==> src/rtl/counter_pkg.sv <==
// rtl/counter_pkg.sv - shared constants and decoded-operation type for the up/down counter
//
// Purpose : mode constants and the priority-decoded operation enum shared by
//           param_updown_counter and counter_next_val.
// Contents: COUNT_WRAP / COUNT_SAT mode values, cnt_op_t operation enum.
package counter_pkg;

  localparam int unsigned COUNT_WRAP = 0;
  localparam int unsigned COUNT_SAT  = 1;

  typedef enum logic [2:0] {
    OP_HOLD = 3'd0,
    OP_INC  = 3'd1,
    OP_DEC  = 3'd2,
    OP_LOAD = 3'd3,
    OP_CLR  = 3'd4
  } cnt_op_t;

endpackage

==> src/rtl/counter_next_val.sv <==
// rtl/counter_next_val.sv - combinational next-count and boundary-event computation
//
// Purpose : given the current count and the decoded operation, produce the
//           next count and flag a boundary event (up at MAX_VAL / down at 0).
// Ports   : count      in  WIDTH  current registered count
//           op         in  3      decoded operation (cnt_op_t)
//           load_val   in  WIDTH  value for OP_LOAD, clamped to MAX_VAL
//           next_count out WIDTH  value to register on the next edge
//           boundary   out 1      wrap/saturation event this cycle
module counter_next_val
  import counter_pkg::*;
#(
  parameter int unsigned     WIDTH     = 8,
  parameter longint unsigned MAX_VAL   = (64'd1 << WIDTH) - 64'd1,
  parameter int unsigned     SATURATE  = COUNT_WRAP,
  parameter longint unsigned RESET_VAL = 64'd0
) (
  input  logic [WIDTH-1:0] count,
  input  cnt_op_t          op,
  input  logic [WIDTH-1:0] load_val,
  output logic [WIDTH-1:0] next_count,
  output logic             boundary
);

  localparam logic [WIDTH:0]   MAX_EXT = MAX_VAL[WIDTH:0];
  localparam logic [WIDTH-1:0] MAX_W   = MAX_VAL[WIDTH-1:0];
  localparam logic [WIDTH-1:0] RST_W   = RESET_VAL[WIDTH-1:0];
  localparam bit               SAT_MODE = (SATURATE == COUNT_SAT);

  // One extra bit so the increment at MAX_VAL = 2**WIDTH-1 still compares
  // correctly instead of silently wrapping inside the adder.
  logic [WIDTH:0] inc_ext;
  assign inc_ext = {1'b0, count} + {{WIDTH{1'b0}}, 1'b1};

  always_comb begin
    next_count = count;
    boundary   = 1'b0;
    case (op)
      OP_INC: begin
        if (inc_ext > MAX_EXT) begin
          boundary   = 1'b1;
          next_count = SAT_MODE ? MAX_W : '0;
        end else begin
          next_count = inc_ext[WIDTH-1:0];
        end
      end
      OP_DEC: begin
        if (count == '0) begin
          boundary   = 1'b1;
          next_count = SAT_MODE ? '0 : MAX_W;
        end else begin
          next_count = count - {{(WIDTH-1){1'b0}}, 1'b1};
        end
      end
      OP_LOAD: next_count = (load_val > MAX_W) ? MAX_W : load_val;
      OP_CLR:  next_count = RST_W;
      default: next_count = count;
    endcase
  end

endmodule

==> src/rtl/param_updown_counter.sv <==
// rtl/param_updown_counter.sv - parametrised up/down counter with wrap/saturate, tc and sticky overflow
//
// Purpose : per-channel event/timestep counter. Holds the registers and the
//           reset > clear > load > en priority decode; arithmetic lives in
//           counter_next_val.
// Ports   : clk        in  1      rising-edge clock
//           reset      in  1      synchronous active-low reset
//           en, up     in  1      count enable / direction (1 = up)
//           load       in  1      load load_val (clamped to MAX_VAL)
//           load_val   in  WIDTH  value to load
//           clear      in  1      return to RESET_VAL
//           ovf_clr    in  1      clear ovf_sticky (a same-cycle event wins)
//           count      out WIDTH  registered count
//           tc         out 1      registered boundary pulse
//           at_max     out 1      count == MAX_VAL (combinational)
//           at_min     out 1      count == 0 (combinational)
//           ovf_sticky out 1      registered sticky boundary flag
module param_updown_counter
  import counter_pkg::*;
#(
  parameter int unsigned     WIDTH     = 8,
  parameter longint unsigned MAX_VAL   = (64'd1 << WIDTH) - 64'd1,
  parameter int unsigned     SATURATE  = COUNT_WRAP,
  parameter longint unsigned RESET_VAL = 64'd0
) (
  input  logic             clk,
  input  logic             reset,
  input  logic             en,
  input  logic             up,
  input  logic             load,
  input  logic [WIDTH-1:0] load_val,
  input  logic             clear,
  input  logic             ovf_clr,
  output logic [WIDTH-1:0] count,
  output logic             tc,
  output logic             at_max,
  output logic             at_min,
  output logic             ovf_sticky
);

  if (WIDTH < 2 || WIDTH > 32) begin : g_bad_width
    $fatal(1, "param_updown_counter: WIDTH must be 2..32");
  end
  if (MAX_VAL == 0 || MAX_VAL > ((64'd1 << WIDTH) - 64'd1)) begin : g_bad_max
    $fatal(1, "param_updown_counter: MAX_VAL must be 1..2**WIDTH-1");
  end
  if (RESET_VAL > MAX_VAL) begin : g_bad_rst
    $fatal(1, "param_updown_counter: RESET_VAL must be <= MAX_VAL");
  end
  if (SATURATE != COUNT_WRAP && SATURATE != COUNT_SAT) begin : g_bad_sat
    $fatal(1, "param_updown_counter: SATURATE must be 0 or 1");
  end

  localparam logic [WIDTH-1:0] MAX_W = MAX_VAL[WIDTH-1:0];
  localparam logic [WIDTH-1:0] RST_W = RESET_VAL[WIDTH-1:0];

  logic [WIDTH-1:0] count_q, count_d;
  logic             tc_q, tc_d;
  logic             ovf_q, ovf_d;
  cnt_op_t          op;
  logic             boundary;

  always_comb begin
    op = OP_HOLD;
    if (clear)     op = OP_CLR;
    else if (load) op = OP_LOAD;
    else if (en)   op = up ? OP_INC : OP_DEC;
  end

  counter_next_val #(
    .WIDTH    (WIDTH),
    .MAX_VAL  (MAX_VAL),
    .SATURATE (SATURATE),
    .RESET_VAL(RESET_VAL)
  ) u_next (
    .count     (count_q),
    .op        (op),
    .load_val  (load_val),
    .next_count(count_d),
    .boundary  (boundary)
  );

  always_comb begin
    tc_d  = boundary;
    // A boundary event in the same cycle as ovf_clr must leave the flag set.
    ovf_d = boundary | (ovf_q & ~ovf_clr);
  end

  always_ff @(posedge clk) begin
    if (!reset) begin
      count_q <= RST_W;
      tc_q    <= 1'b0;
      ovf_q   <= 1'b0;
    end else begin
      count_q <= count_d;
      tc_q    <= tc_d;
      ovf_q   <= ovf_d;
    end
  end

  assign count      = count_q;
  assign tc         = tc_q;
  assign ovf_sticky = ovf_q;
  assign at_max     = (count_q == MAX_W);
  assign at_min     = (count_q == '0);

endmodule

==> config.mk <==
export PLATFORM = ihp-sg13g2
export DESIGN_NAME = param_updown_counter
export DESIGN_NICKNAME = d
export VERILOG_FILES = /design/src/rtl/counter_pkg.sv /design/src/rtl/counter_next_val.sv /design/src/rtl/param_updown_counter.sv
export SDC_FILE = /design/constraint.sdc
export NUM_CORES = 1
export LEC_CHECK = 0
export BUFFER_PORTS_ARGS = -buffer_cell sg13g2_buf_2
export CORE_ASPECT_RATIO = 0.75
export CORE_MARGIN = 18
export CORE_UTILIZATION = 30
export DETAILED_ROUTE_END_ITERATION = 10
export GPL_TIMING_DRIVEN = 0
export PLACE_DENSITY = 0.59
export REMOVE_ABC_BUFFERS = 1
export SYNTH_ARGS = -nofsm -noshare
export SYNTH_HDL_FRONTEND = slang
export SYNTH_HIERARCHICAL = 1
export SYNTH_SLANG_ARGS = --single-unit
==> constraint.sdc <==
create_clock -name clk -period 1.45 [get_ports clk]
set_input_delay 0.145 -clock clk [delete_from_list [all_inputs] [get_ports clk]]
set_output_delay 0.145 -clock clk [all_outputs]
set_load 0.03 [all_outputs]
# ---- Yosys cells after proc, flatten, opt, wreduce, memory -nomap -nowiden
# Cells that the tools add are included.
dict set report op_classes {
  eq_ne 5
  n_lt_le_gt_ge 1
  add_sub_neg 2
  n_reduce_logical 2
  muxes 10
  bitwise 3
}
# op count
set op_table {}
lappend op_table {{one-hot mux 8 bit (4 select lines)} 1}
lappend op_table {{2-to-1 mux 8 bit} 2}
lappend op_table {{adder 8 x 1 -> 9 bit, second input constant} 1}
lappend op_table {{greater-than comparator 9 x 8 -> 1 bit, second input constant} 1}
lappend op_table {{== test 8 bit, second input constant} 1}
lappend op_table {{logical NOT 8 bit} 1}
lappend op_table {{subtractor 8 x 1 -> 8 bit, second input constant} 1}
lappend op_table {{== test 3 x 2 -> 1 bit, second input constant} 2}
lappend op_table {{2-to-1 mux 2 bit} 3}
lappend op_table {{nonzero test 4 bit} 1}
lappend op_table {{== test 3 x 1 -> 1 bit, second input constant} 1}
lappend op_table {{== test 3 bit, second input constant} 1}
lappend op_table {{2-to-1 mux 3 bit} 1}
lappend op_table {{2-to-1 mux 1 bit} 2}
lappend op_table {{one-hot mux 1 bit (2 select lines)} 1}
lappend op_table {{bitwise AND 1 bit} 1}
lappend op_table {{NOT 1 bit} 1}
lappend op_table {{bitwise OR 1 bit} 1}
dict set report totals {
  word_cells 26
  ff_bits 10
  output_inout_bits 12
  in_bits 15
}

# ---- Depth between registers and ports, before layout
# Gate-level depths: netlist (run 1).
dict set report depth {
  word_depth 7
  mapped_depth 9
  depth_no_buf 8
}

# ---- Hierarchy
# Netlist (run 1), hierarchy kept.
# mod area_per_inst_um2 instances seq_area_each_um2 cells_per_inst
set by_module_without_submodules {}
lappend by_module_without_submodules {counter_next_val 1106.6 1 0.0 107}
lappend by_module_without_submodules {param_updown_counter 727.6 1 489.9 35}

# ---- Least setup slack after synthesis (run 1)
# OpenSTA, ideal clock, no wires.
dict set report synth_path {
  kind {reg-to-reg}
  startpoint {reg count_q[1] (netlist: count[1])}
  endpoint {reg count_q[7] (netlist: count[7])}
  path_buffers 1
  synth_period_minus_slack_ns 1.206
  setup_slack_ns 0.244
  arrival_time_ns 1.089
  required_time_ns 1.333
  setup_ns 0.117
  path_stages_with_launch 8
  cell_sequence {dfrbpq_1 -> and4_1 -> buf_8 -> nand2_2 -> a221oi_1 -> a21o_1 -> o21ai_1 -> and2_1}
}
dict set report synth_via {
  elab_chain_cells 4
  word_cells_on_any_way 7
  cone_classes {add/sub (2); order compare (1); mux (3); reduce/logical (1)}
}
# item line_no
set synth_rtl {}
lappend synth_rtl {{start: declaration} param_updown_counter.sv:57} ;# logic [WIDTH-1:0] count_q, count_d;
lappend synth_rtl {{start signal: assignment} param_updown_counter.sv:95} ;# count_q <= count_d;
lappend synth_rtl {{adder 8 x 1 -> 9 bit} counter_next_val.sv:33} ;# assign inc_ext = {1'b0, count} + {{WIDTH{1'b0}}, 1'b1};
lappend synth_rtl {{greater-than comparator 9 x 8 -> 1 bit} counter_next_val.sv:40} ;# if (inc_ext > MAX_EXT) begin
lappend synth_rtl {{2-to-1 mux 8 bit} counter_next_val.sv:40}
lappend synth_rtl {{one-hot mux 8 bit (4 select lines) (*)} counter_next_val.sv:38} ;# case (op)
lappend synth_rtl {{via count_d[7]} param_updown_counter.sv:57}
# Mark *: on every way through the listed nets, which the timed path passes. The rest lies on a longest branch.
# A chain may end at the register's enable or synchronous reset.

# ---- Final worst setup path (run 1)
dict set report layout_path {
  startpoint {in clear}
  endpoint {reg count_q[7] (netlist: count[7])}
}
dict set report layout_via {
  elab_chain_cells 3
  word_cells_on_any_way 7
  cone_classes {eq/ne (4); mux (2); reduce/logical (1)}
}
# item line_no
set layout_rtl {}
lappend layout_rtl {{start: declaration} param_updown_counter.sv:32} ;# input logic clear,
lappend layout_rtl {{2-to-1 mux 3 bit (*)} param_updown_counter.sv:65} ;# if (clear) op = OP_CLR;
lappend layout_rtl {{via op[1]} param_updown_counter.sv:60} ;# cnt_op_t op;
lappend layout_rtl {{== test 3 bit (tied with other cells)} counter_next_val.sv:38}
lappend layout_rtl {{one-hot mux 8 bit (4 select lines) (*)} counter_next_val.sv:38}
lappend layout_rtl {{via count_d[7]} param_updown_counter.sv:57}
# Marked as above.

==> impl_metrics.csv, run 1 <==
group,metric,value,unit
sta,rsz0062_at_grt,"false",
clock_tree,clockRootBuffer,"buf_4",
sta,fin_ws,0.124,ns
drt,wl_per_cell,23.1,um
clock_tree,cts.clk_slew.worst_paths,0.04,ns
global_routing,grt_max_degree,9,
sta,fin_crit_sh,91.4,%
die,die_h,104,um
drt,first_iter_violations,99,
placement,port_buffers,26,
sta,final-setup-viol-count,0,
run_status,status,"completed",
setup_path,cpMostUsedCell,"buf_4",
cells_and_area,nFillCells,403,
setup_path,cp-end-kind,"register",
clock_tree,cts_hold_buf,0,
clock_tree,htreeDepth,1,
global_routing,grt-ovfl-total,0,
placement,place.detailed.hpwl,3440,um
sta,max_freq,0.754,GHz
power,power.density,343,nW/um2
clock_tree,cts_tree,"done",
die,core,5770,um2
synthesis,yosysSeqAreaShare,26.7,%
setup_path,path_max_fanout,8,
setup_path,worst_setup_path_start_kind,"input port",
run,cap_violations,0,
power,ir_drop,0.00298,V
setup_path,path_cells,"buf_2 > buf_4 > a21oi_1 > buf_4 > buf_4 > inv_1 > buf_4 > and2_2 > a221oi_1 > a21o_1 > o21ai_1 > and2_1",
global_routing,antenna_found_initial,0,
die,die_area,13100,um2
die,num_io_pins,27,
drt,finalWirelength,4420,um
sta,worstMarginPinSlew,0.204,ns
drt,vias,1141,
drt,wl_metal3,2100,um
cells_and_area,antenna_cells,0,
cells_and_area,drive_gt1_share,21.5,%
sta,period_minus_slack,1.33,ns
die,die_w,126,um
cells_and_area,finalNetCount,208,
synthesis,ys_types,30,
synthesis,yosys_warnings,4,
die,initial_core_util,31.8,%
setup_path,crit_arrival,1.38,ns
setup_path,cp_data_required_time,1.50,ns
die,tapCellCount,0,
setup_path,cp_slowest_stage_delay,0.16,ns
clock_tree,cts_buffers,3,
power,p_leak,227,nW
sta,fin_worst_skew,0.00157,ns
placement,dp_slack,-0.523,ns
setup_path,crit_type,"input port to register",
sta,relSlewSlack,91.9,%
drt,via_per_inst,5.97,
drt,antenna_left,0,
global_routing,track_usage,4.86,%
placement,placed_area,2100,um2
cells_and_area,design_area,2200,um2
synthesis,netlist_area,1830,um2
die,row_count,17,
drt,drc,0,
sta,drv_fanout,0,
sta,final_max_slew_viol_count,0,
clock_tree,cts.sinks,10,
global_routing,grt_pass1_wl,7240,um
drt,dr_wl_metal4,72,um
synthesis,avgSynthCellArea,12.9,um2
synthesis,synthCells,142,
sta,hold_viol,0,
placement,gp_congestion,0.497,
synthesis,synth-seq-cells,10,
cells_and_area,mostFrequentLayoutCells,"buf_2 (26), buf_1 (15), o21ai_1 (14), and2_1 (13), nand2_1 (13)",
drt,drtPass1Iterations,4,
clock_tree,clock_latency,0.17,ns
drt,top_layer_used,"Metal4",
cells_and_area,final_common_cell,"buf_2",
global_routing,grt_pass1_vias,1195,
worst_hold_path,worstHoldPathType,"input port to register",
drt,wl_metal2,2240,um
cells_and_area,area_growth,19.8,%
clock_tree,clock_path_buffers,2,
setup_path,crit_path_top_delay_cell,"a221oi_1",
## area by class of cell
class                           count  area [um2]  area share, %
Multi-Input combinational cell    114        1140           51.9
Sequential cell                    10         490           22.3
Timing Repair Buffer               45         403           18.3
Tie cell                           10        72.6           3.30
Inverter                            9        49.0           2.23
Clock buffer                        3        43.5           1.98
## power by group
part,internal (W),switching (W)
registers,0.000393,0.0000104
logic,0.0000907,0.000126
clock network,0.0000758,0.0000566
## cell families (layout without fill, tap and decap cells)
logic type	Yosys count	count (layout)	synth area share (%)
other	1	10	0.396
muxes	1	1	0.989
and+or+nand+nor	73	73	37.8
buffers and inverters	17	57	11.1
DFF	10	10	26.7
xor gates and xnor gates	2	2	1.58
AOI/OAI and AO/OA	38	38	21.5
## critical path: cells and delay by family
| kind | cells | cell delay, ns |
|---|---|---|
| buffers and inverters | 6 | 0.61 |
| AO/OA/AOI/OAI | 4 | 0.44 |
| AND/OR/NAND/NOR | 2 | 0.20 |
## flip-flops by register name, summed over array words and instances, names as in the netlist
name,cells
count,8
tc,1
ovf_sticky,1
## cell usage after synthesis, drive strengths merged
master	instances	area [um2]
nand2	15	116
xnor2	2	29.0
nor3	1	9.07
buf	8	154
and3	1	12.7
nor2b	2	18.1
nand3b	2	25.4
o21ai	14	127
inv	9	49.0
or3	2	27.2
a22oi	6	65.1
nand3	9	81.6
a21o	3	38.1
nand2b	5	45.4
or2	1	9.07
and4	1	14.5
a221oi	5	72.6
nor4	4	76.2
tiehi	1	7.26
and2	14	127
a21oi	10	90.7
dfrbpq	10	490
nand4	4	43.5
nor2	12	87.1
mux2	1	18.1
## through the flow
step	hold WS [ns]	total power [W]	std cells	utilization [%]	TNS, ns
2_1_floorplan	0.232	0.000540	143	-	-0.203
3_3_place_gp	0.292	0.000601	169	34.4	-4.73
3_5_place_dp	0.301	0.000616	186	36.5	-3.05
4_1_cts	0.146	0.000753	188	37.5	0
5_1_grt	0.147	0.000797	191	38.1	0
6_report	0.142	0.000753	191	38.1	0
## routing by layer
metal   track usage (%)  vias up
Metal4                0        0
Metal2             11.6      521
Metal5                0        -
Metal3             8.21       23
Metal1                -      597
## what timing repair did
| action | in CTS | in global routing |
|---|---|---|
| endpoints found under the setup margin | 9 | 2 |
| pin swaps | 0 | 1 |
| resized for setup | 7 | 3 |
| setup buffers | 0 | 3 |
## final timing paths
| path | end | startpoint | depth (start not counted) | slack [ns] |
|---|---|---|---|---|
| max | count[7] | clear | 12 | 0.12 |
| min | count[5] | reset | 2 | 0.14 |
| max reg2reg | count[6] | count[0] | 7 | 0.14 |
| min reg2reg | ovf_sticky | ovf_sticky | 2 | 0.31 |
(Power assumes the default switching activity.)
==> inputs of run 2 (changes only) <==
--- a/config.mk
+++ b/config.mk
@@ -11,7 +11,7 @@
 export CORE_UTILIZATION = 30
 export DETAILED_ROUTE_END_ITERATION = 10
 export GPL_TIMING_DRIVEN = 0
-export PLACE_DENSITY = 0.59
+export PLACE_DENSITY_LB_ADDON = 0.15
 export REMOVE_ABC_BUFFERS = 1
 export SYNTH_ARGS = -nofsm -noshare
 export SYNTH_HDL_FRONTEND = slang
==> run 2 against run 1 <==
Cell area fell by 0.99%. Critical endpoint unchanged. Critical path depth did not move. Worst setup slack improved by 0.0071 ns. Highest routed layer unchanged. Wire length fell by 2.8%. Via count fell by 4.8%. Die area did not move. Count of clock-buffer cells in the layout did not move. Worst hold slack improved by 0.0018 ns. First-iteration DRC count fell by 34%. Register-to-register slack barely moved. Sequential power barely moved. Largest power group unchanged. Clock power barely moved.
==> impl_metrics.csv, run 2 (synthesis results as in run 1) <==
group,metric,value,unit
drt,finalWirelength,4300,um
power,ir_drop,0.00199,V
power,power.density,345,nW/um2
cells_and_area,mostFrequentLayoutCells,"buf_2 (26), o21ai_1 (14), and2_1 (13), nand2_1 (13), buf_1 (12)",
setup_path,crit_path_top_delay_cell,"a221oi_1",
clock_tree,cts.clk_slew.worst_paths,0.04,ns
cells_and_area,finalNetCount,205,
sta,final_max_slew_viol_count,0,
setup_path,crit_type,"input port to register",
sta,tns,0,ns
die,num_io_pins,27,
setup_path,worst_setup_path_start_kind,"input port",
clock_tree,clock_path_buffers,2,
clock_tree,cts.sinks,10,
placement,port_buffers,26,
cells_and_area,final_common_cell,"buf_2",
sta,rsz0062_at_grt,"false",
clock_tree,htreeDepth,1,
sta,relSlewSlack,91.8,%
setup_path,crit_arrival,1.37,ns
drt,drc,0,
placement,place_inst,186,
worst_hold_path,hold_path_startpoint,"reset",
run,cap_violations,0,
worst_hold_path,worstHoldPathType,"input port to register",
setup_path,path_max_fanout,8,
placement,gp_congestion,0.455,
cells_and_area,final_cells,188,
drt,first_iter_violations,65,
setup_path,reg2reg_slack,0.15,ns
setup_path,cpMostUsedCell,"buf_4",
worst_hold_path,whs_endpoint,"count[5]",
global_routing,grt_pass1_wl,6930,um
clock_tree,cts_hold_buf,0,
setup_path,cp_slowest_stage_delay,0.17,ns
cells_and_area,final_util,37.7,%
run_status,status,"completed",
die,die_h,104,um
global_routing,grt-ovfl-total,0,
setup_path,cp_data_required_time,1.51,ns
setup_path,reg2reg_to,"count[3]",
worst_hold_path,holdPathStages,2,
die,die_area,13100,um2
die,die_w,126,um
drt,antenna_left,0,
cells_and_area,antenna_cells,0,
drt,via_per_inst,5.78,
global_routing,track_usage,4.66,%
cells_and_area,area_growth,18.6,%
drt,wl_per_cell,22.9,um
sta,worstMarginPinSlew,0.205,ns
setup_path,r2r-start,"count[0]",
global_routing,grt_max_degree,9,
clock_tree,clock_latency,0.16,ns
drt,vias,1086,
sta,max_freq,0.758,GHz
sta,final-setup-viol-count,0,
die,tapCellCount,0,
clock_tree,cts_buffers,3,
sta,hold_slack,0.144,ns
sta,drv_fanout,0,
global_routing,grt_pass1_vias,1137,
placement,place.detailed.hpwl,3550,um
cells_and_area,drive_gt1_share,21.8,%
die,core,5770,um2
setup_path,cp-end-kind,"register",
die,row_count,17,
global_routing,antenna_found_initial,0,
clock_tree,clockRootBuffer,"buf_4",
sta,fin_worst_skew,0.000852,ns
cells_and_area,largest_reg_flops,8,
clock_tree,cts_tree,"done",
setup_path,r2r_cells,8,
die,initial_core_util,31.8,%
sta,hold_viol,0,
sta,period_minus_slack,1.32,ns
sta,fin_crit_sh,90.9,%
drt,drtPass1Iterations,4,
setup_path,path_cells,"buf_2 > buf_4 > a21oi_1 > buf_4 > buf_4 > inv_1 > buf_4 > and2_2 > a221oi_1 > a21o_1 > o21ai_1 > and2_1",
power,p_leak,230,nW
run 2: cell type report:
type                    count  area, um2
fillers                   400       3590
multi-input cells         114       1140
flip-flops and latches     10        490
repair buffers             42        381
tie cells                  10       72.6
inverters                   9       49.0
clock buffers               3       43.5
run 2: how the worst max path moves through the flow:
stage / startpoint / end
floorplan: up / count[7]
global placement: clear / count[7]
detailed placement: clear / count[7]
CTS: clear / count[7]
global route: clear / count[7]
finish: clear / count[7]
run 2: power breakdown:
part           internal, W  switching [W]
sequential        0.000393     0.00000994
clock            0.0000758      0.0000560
combinational    0.0000894       0.000126
run 2: repair_timing:
action                                  in CTS  in global routing
endpoints found under the setup margin       9                  3
pin swaps                                    0                  2
gates resized for setup                      8                  2
setup buffers                                0                  0
run 2: metrics by stage:
step / area, um2 / setup WS, ns / total power (W)
after CTS: 2170 / 0.101 / 0.000754
after detailed placement: 2100 / -0.446 / 0.000615
after floorplan: 1750 / -0.190 / 0.000540
final: 2180 / 0.132 / 0.000750
after global placement: 1980 / -0.733 / 0.000603
after global routing: 2180 / 0.00887 / 0.000790
run 2: metal layers:
metal,track usage (%),part of all wire [%],wire length (um),vias to the layer above
Metal5,0,0,0,-
Metal4,0,0.58,25,0
Metal2,11.5,55,2360,478
Metal3,7.61,44,1910,13
Metal1,-,-,-,595
run 2: critical path, delay by kind of cell:
kind / cells / cell delay, ns
buffers and inverters: 6 / 0.60
AND/OR/NAND/NOR: 2 / 0.19
AO/OA/AOI/OAI: 4 / 0.45
==> inputs of run 3 (changes only) <==
--- a/config.mk
+++ b/config.mk
@@ -6,7 +6,7 @@
 export NUM_CORES = 1
 export LEC_CHECK = 0
 export BUFFER_PORTS_ARGS = -buffer_cell sg13g2_buf_2
-export CORE_ASPECT_RATIO = 0.75
+export CORE_ASPECT_RATIO = 1.4
 export CORE_MARGIN = 18
 export CORE_UTILIZATION = 30
 export DETAILED_ROUTE_END_ITERATION = 10
==> run 3 against run 2 <==
Clock skew about the same. Combinational power hardly changed. Sequential share of layout area down 0.34 points. Critical path type is now register to register. Critical endpoint is now count[6]. Highest routed layer unchanged.
==> impl_metrics.csv, run 3 (synthesis results as in run 1) <==
group,metric,value,unit
cells_and_area,drive_gt1_share,22.9,%
run,cap_violations,0,
clock_tree,cts.sinks,10,
die,core,5970,um2
drt,drtPass1Iterations,4,
drt,wl_metal3,1600,um
power,clockPowerShare,17.4,%
clock_tree,cts_buffers,3,
clock_tree,clock_latency,0.16,ns
clock_tree,htreeDepth,1,
setup_path,path_max_fanout,8,
die,die_w,102,um
setup_path,r2r-start,"count[0]",
drt,drc,0,
sta,period_minus_slack,1.33,ns
global_routing,grt_pass1_wl,6840,um
setup_path,crit_path_top_delay_cell,"and4_2",
placement,gp_congestion,0.487,
setup_path,worst_setup_path_start_kind,"register",
worst_hold_path,worstHoldPathType,"input port to register",
placement,placed_area,2100,um2
sta,final_max_slew_viol_count,0,
power,power.density,341,nW/um2
setup_path,cp_data_required_time,1.51,ns
setup_path,crit_type,"register to register",
drt,finalWirelength,4450,um
cells_and_area,final_cells,192,
worst_hold_path,whs_endpoint,"count[5]",
placement,place_inst,186,
power,cell_internal_pwr,0.000562,W
sta,fin_worst_skew,0.000826,ns
die,tapCellCount,0,
drt,first_iter_violations,71,
global_routing,grt_pass1_vias,1088,
setup_path,reg2reg_to,"count[6]",
drt,dr_wl_metal4,188,um
cells_and_area,mostFrequentLayoutCells,"buf_2 (28), buf_1 (14), o21ai_1 (14), and2_1 (13), nand2_1 (13)",
cells_and_area,nFillCells,433,
placement,place.detailed.hpwl,3560,um
setup_path,cp-end-kind,"register",
global_routing,track_usage,4.70,%
cells_and_area,final_common_cell,"buf_2",
die,num_io_pins,27,
power,swShare,25.6,%
power,p_leak,235,nW
power,ir_drop,0.00354,V
sta,relSlewSlack,89.8,%
setup_path,crit_arrival,1.38,ns
drt,via_per_inst,5.94,
cells_and_area,design_area,2220,um2
sta,hold_viol,0,
power,power_frac_seq,53.8,%
clock_tree,clock_path_buffers,2,
drt,wl_metal2,2660,um
cells_and_area,area_growth,20.9,%
power,switching_power,0.000193,W
die,initial_core_util,30.7,%
power,total_power,0.000756,W
die,die_h,129,um
sta,tns,0,ns
cells_and_area,antenna_cells,0,
sta,rsz0062_at_grt,"false",
setup_path,cp_slowest_stage_delay,0.26,ns
setup_path,r2r_cells,7,
power,comb_power_share,28.8,%
run_status,status,"completed",
sta,fin_crit_sh,91.5,%
cells_and_area,largest_reg_flops,8,
clock_tree,clockRootBuffer,"buf_4",
sta,drv_fanout,0,
sta,hold_slack,0.142,ns
drt,antenna_left,0,
placement,port_buffers,26,
sta,final-setup-viol-count,0,
setup_path,reg2reg_slack,0.12,ns
global_routing,antenna_found_initial,0,
drt,wl_per_cell,23.2,um
die,die_area,13100,um2
worst_hold_path,holdPathStages,2,
setup_path,path_cells,"buf_2 > and4_2 > nand3_1 > xnor2_1 > nand2_1 > nand4_1 > and2_1",
cells_and_area,finalNetCount,209,
clock_tree,cts.clk_slew.worst_paths,0.04,ns
sta,worstMarginPinSlew,0.255,ns
clock_tree,cts_tree,"done",
drt,vias,1140,
global_routing,grt-ovfl-total,0,
worst_hold_path,hold_path_startpoint,"reset",
global_routing,grt_max_degree,9,
die,row_count,24,
sta,max_freq,0.754,GHz
## run 3: repair_timing
item,4_1_cts,5_1_grt
hold buffers,0,0
endpoints found under the setup margin,10,5
pin swaps,1,2
gates cloned,0,0
resized for setup,10,5
setup buffers,1,4
## run 3: cell type report
type	count	area, um2	share of cell area (%)
Inverter	9	49.0	2.21
Tie cell	10	72.6	3.27
Clock buffer	3	43.5	1.96
Timing Repair Buffer	46	423	19.1
Multi-Input combinational cell	114	1140	51.3
Sequential cell	10	492	22.2
## run 3: power by group through the flow
stage          Clock [W]  Combinational (W)  Sequential, W
2_1_floorplan          0           0.000112       0.000429
3_3_place_gp           0           0.000182       0.000422
3_5_place_dp           0           0.000210       0.000408
4_1_cts         0.000137           0.000216       0.000403
5_1_grt         0.000149           0.000241       0.000408
6_report        0.000131           0.000218       0.000407
## run 3: how the worst max path moves through the flow
stage	start	endpoint
after floorplan	up	count[7]
after global placement	clear	count[7]
after detailed placement	clear	count[7]
after CTS	count[0]	count[6]
after global routing	clear	count[7]
final	count[0]	count[6]
## run 3: layer usage
metal | up-vias | track usage, % | share of wire [%]
Metal4 | 0 | 0 | 4.2
Metal5 | - | 0 | 0
Metal2 | 502 | 14.4 | 60
Metal1 | 599 | - | -
Metal3 | 39 | 5.78 | 36
## run 3: critical path, delay by kind of cell (launching register included)
kind                   cells  cell delay (ns)
XOR/XNOR                   1             0.13
flip-flops                 1             0.25
AND/OR/NAND/NOR            5             0.70
buffers and inverters      1             0.15
## run 3: metrics by stage
stage	utilization, %	setup WS, ns
floorplan	-	-0.190
detailed placement	35.3	-0.492
CTS	36.6	0.00521
global placement	33.2	-0.717
finish	37.2	0.124
global route	37.2	0.0351
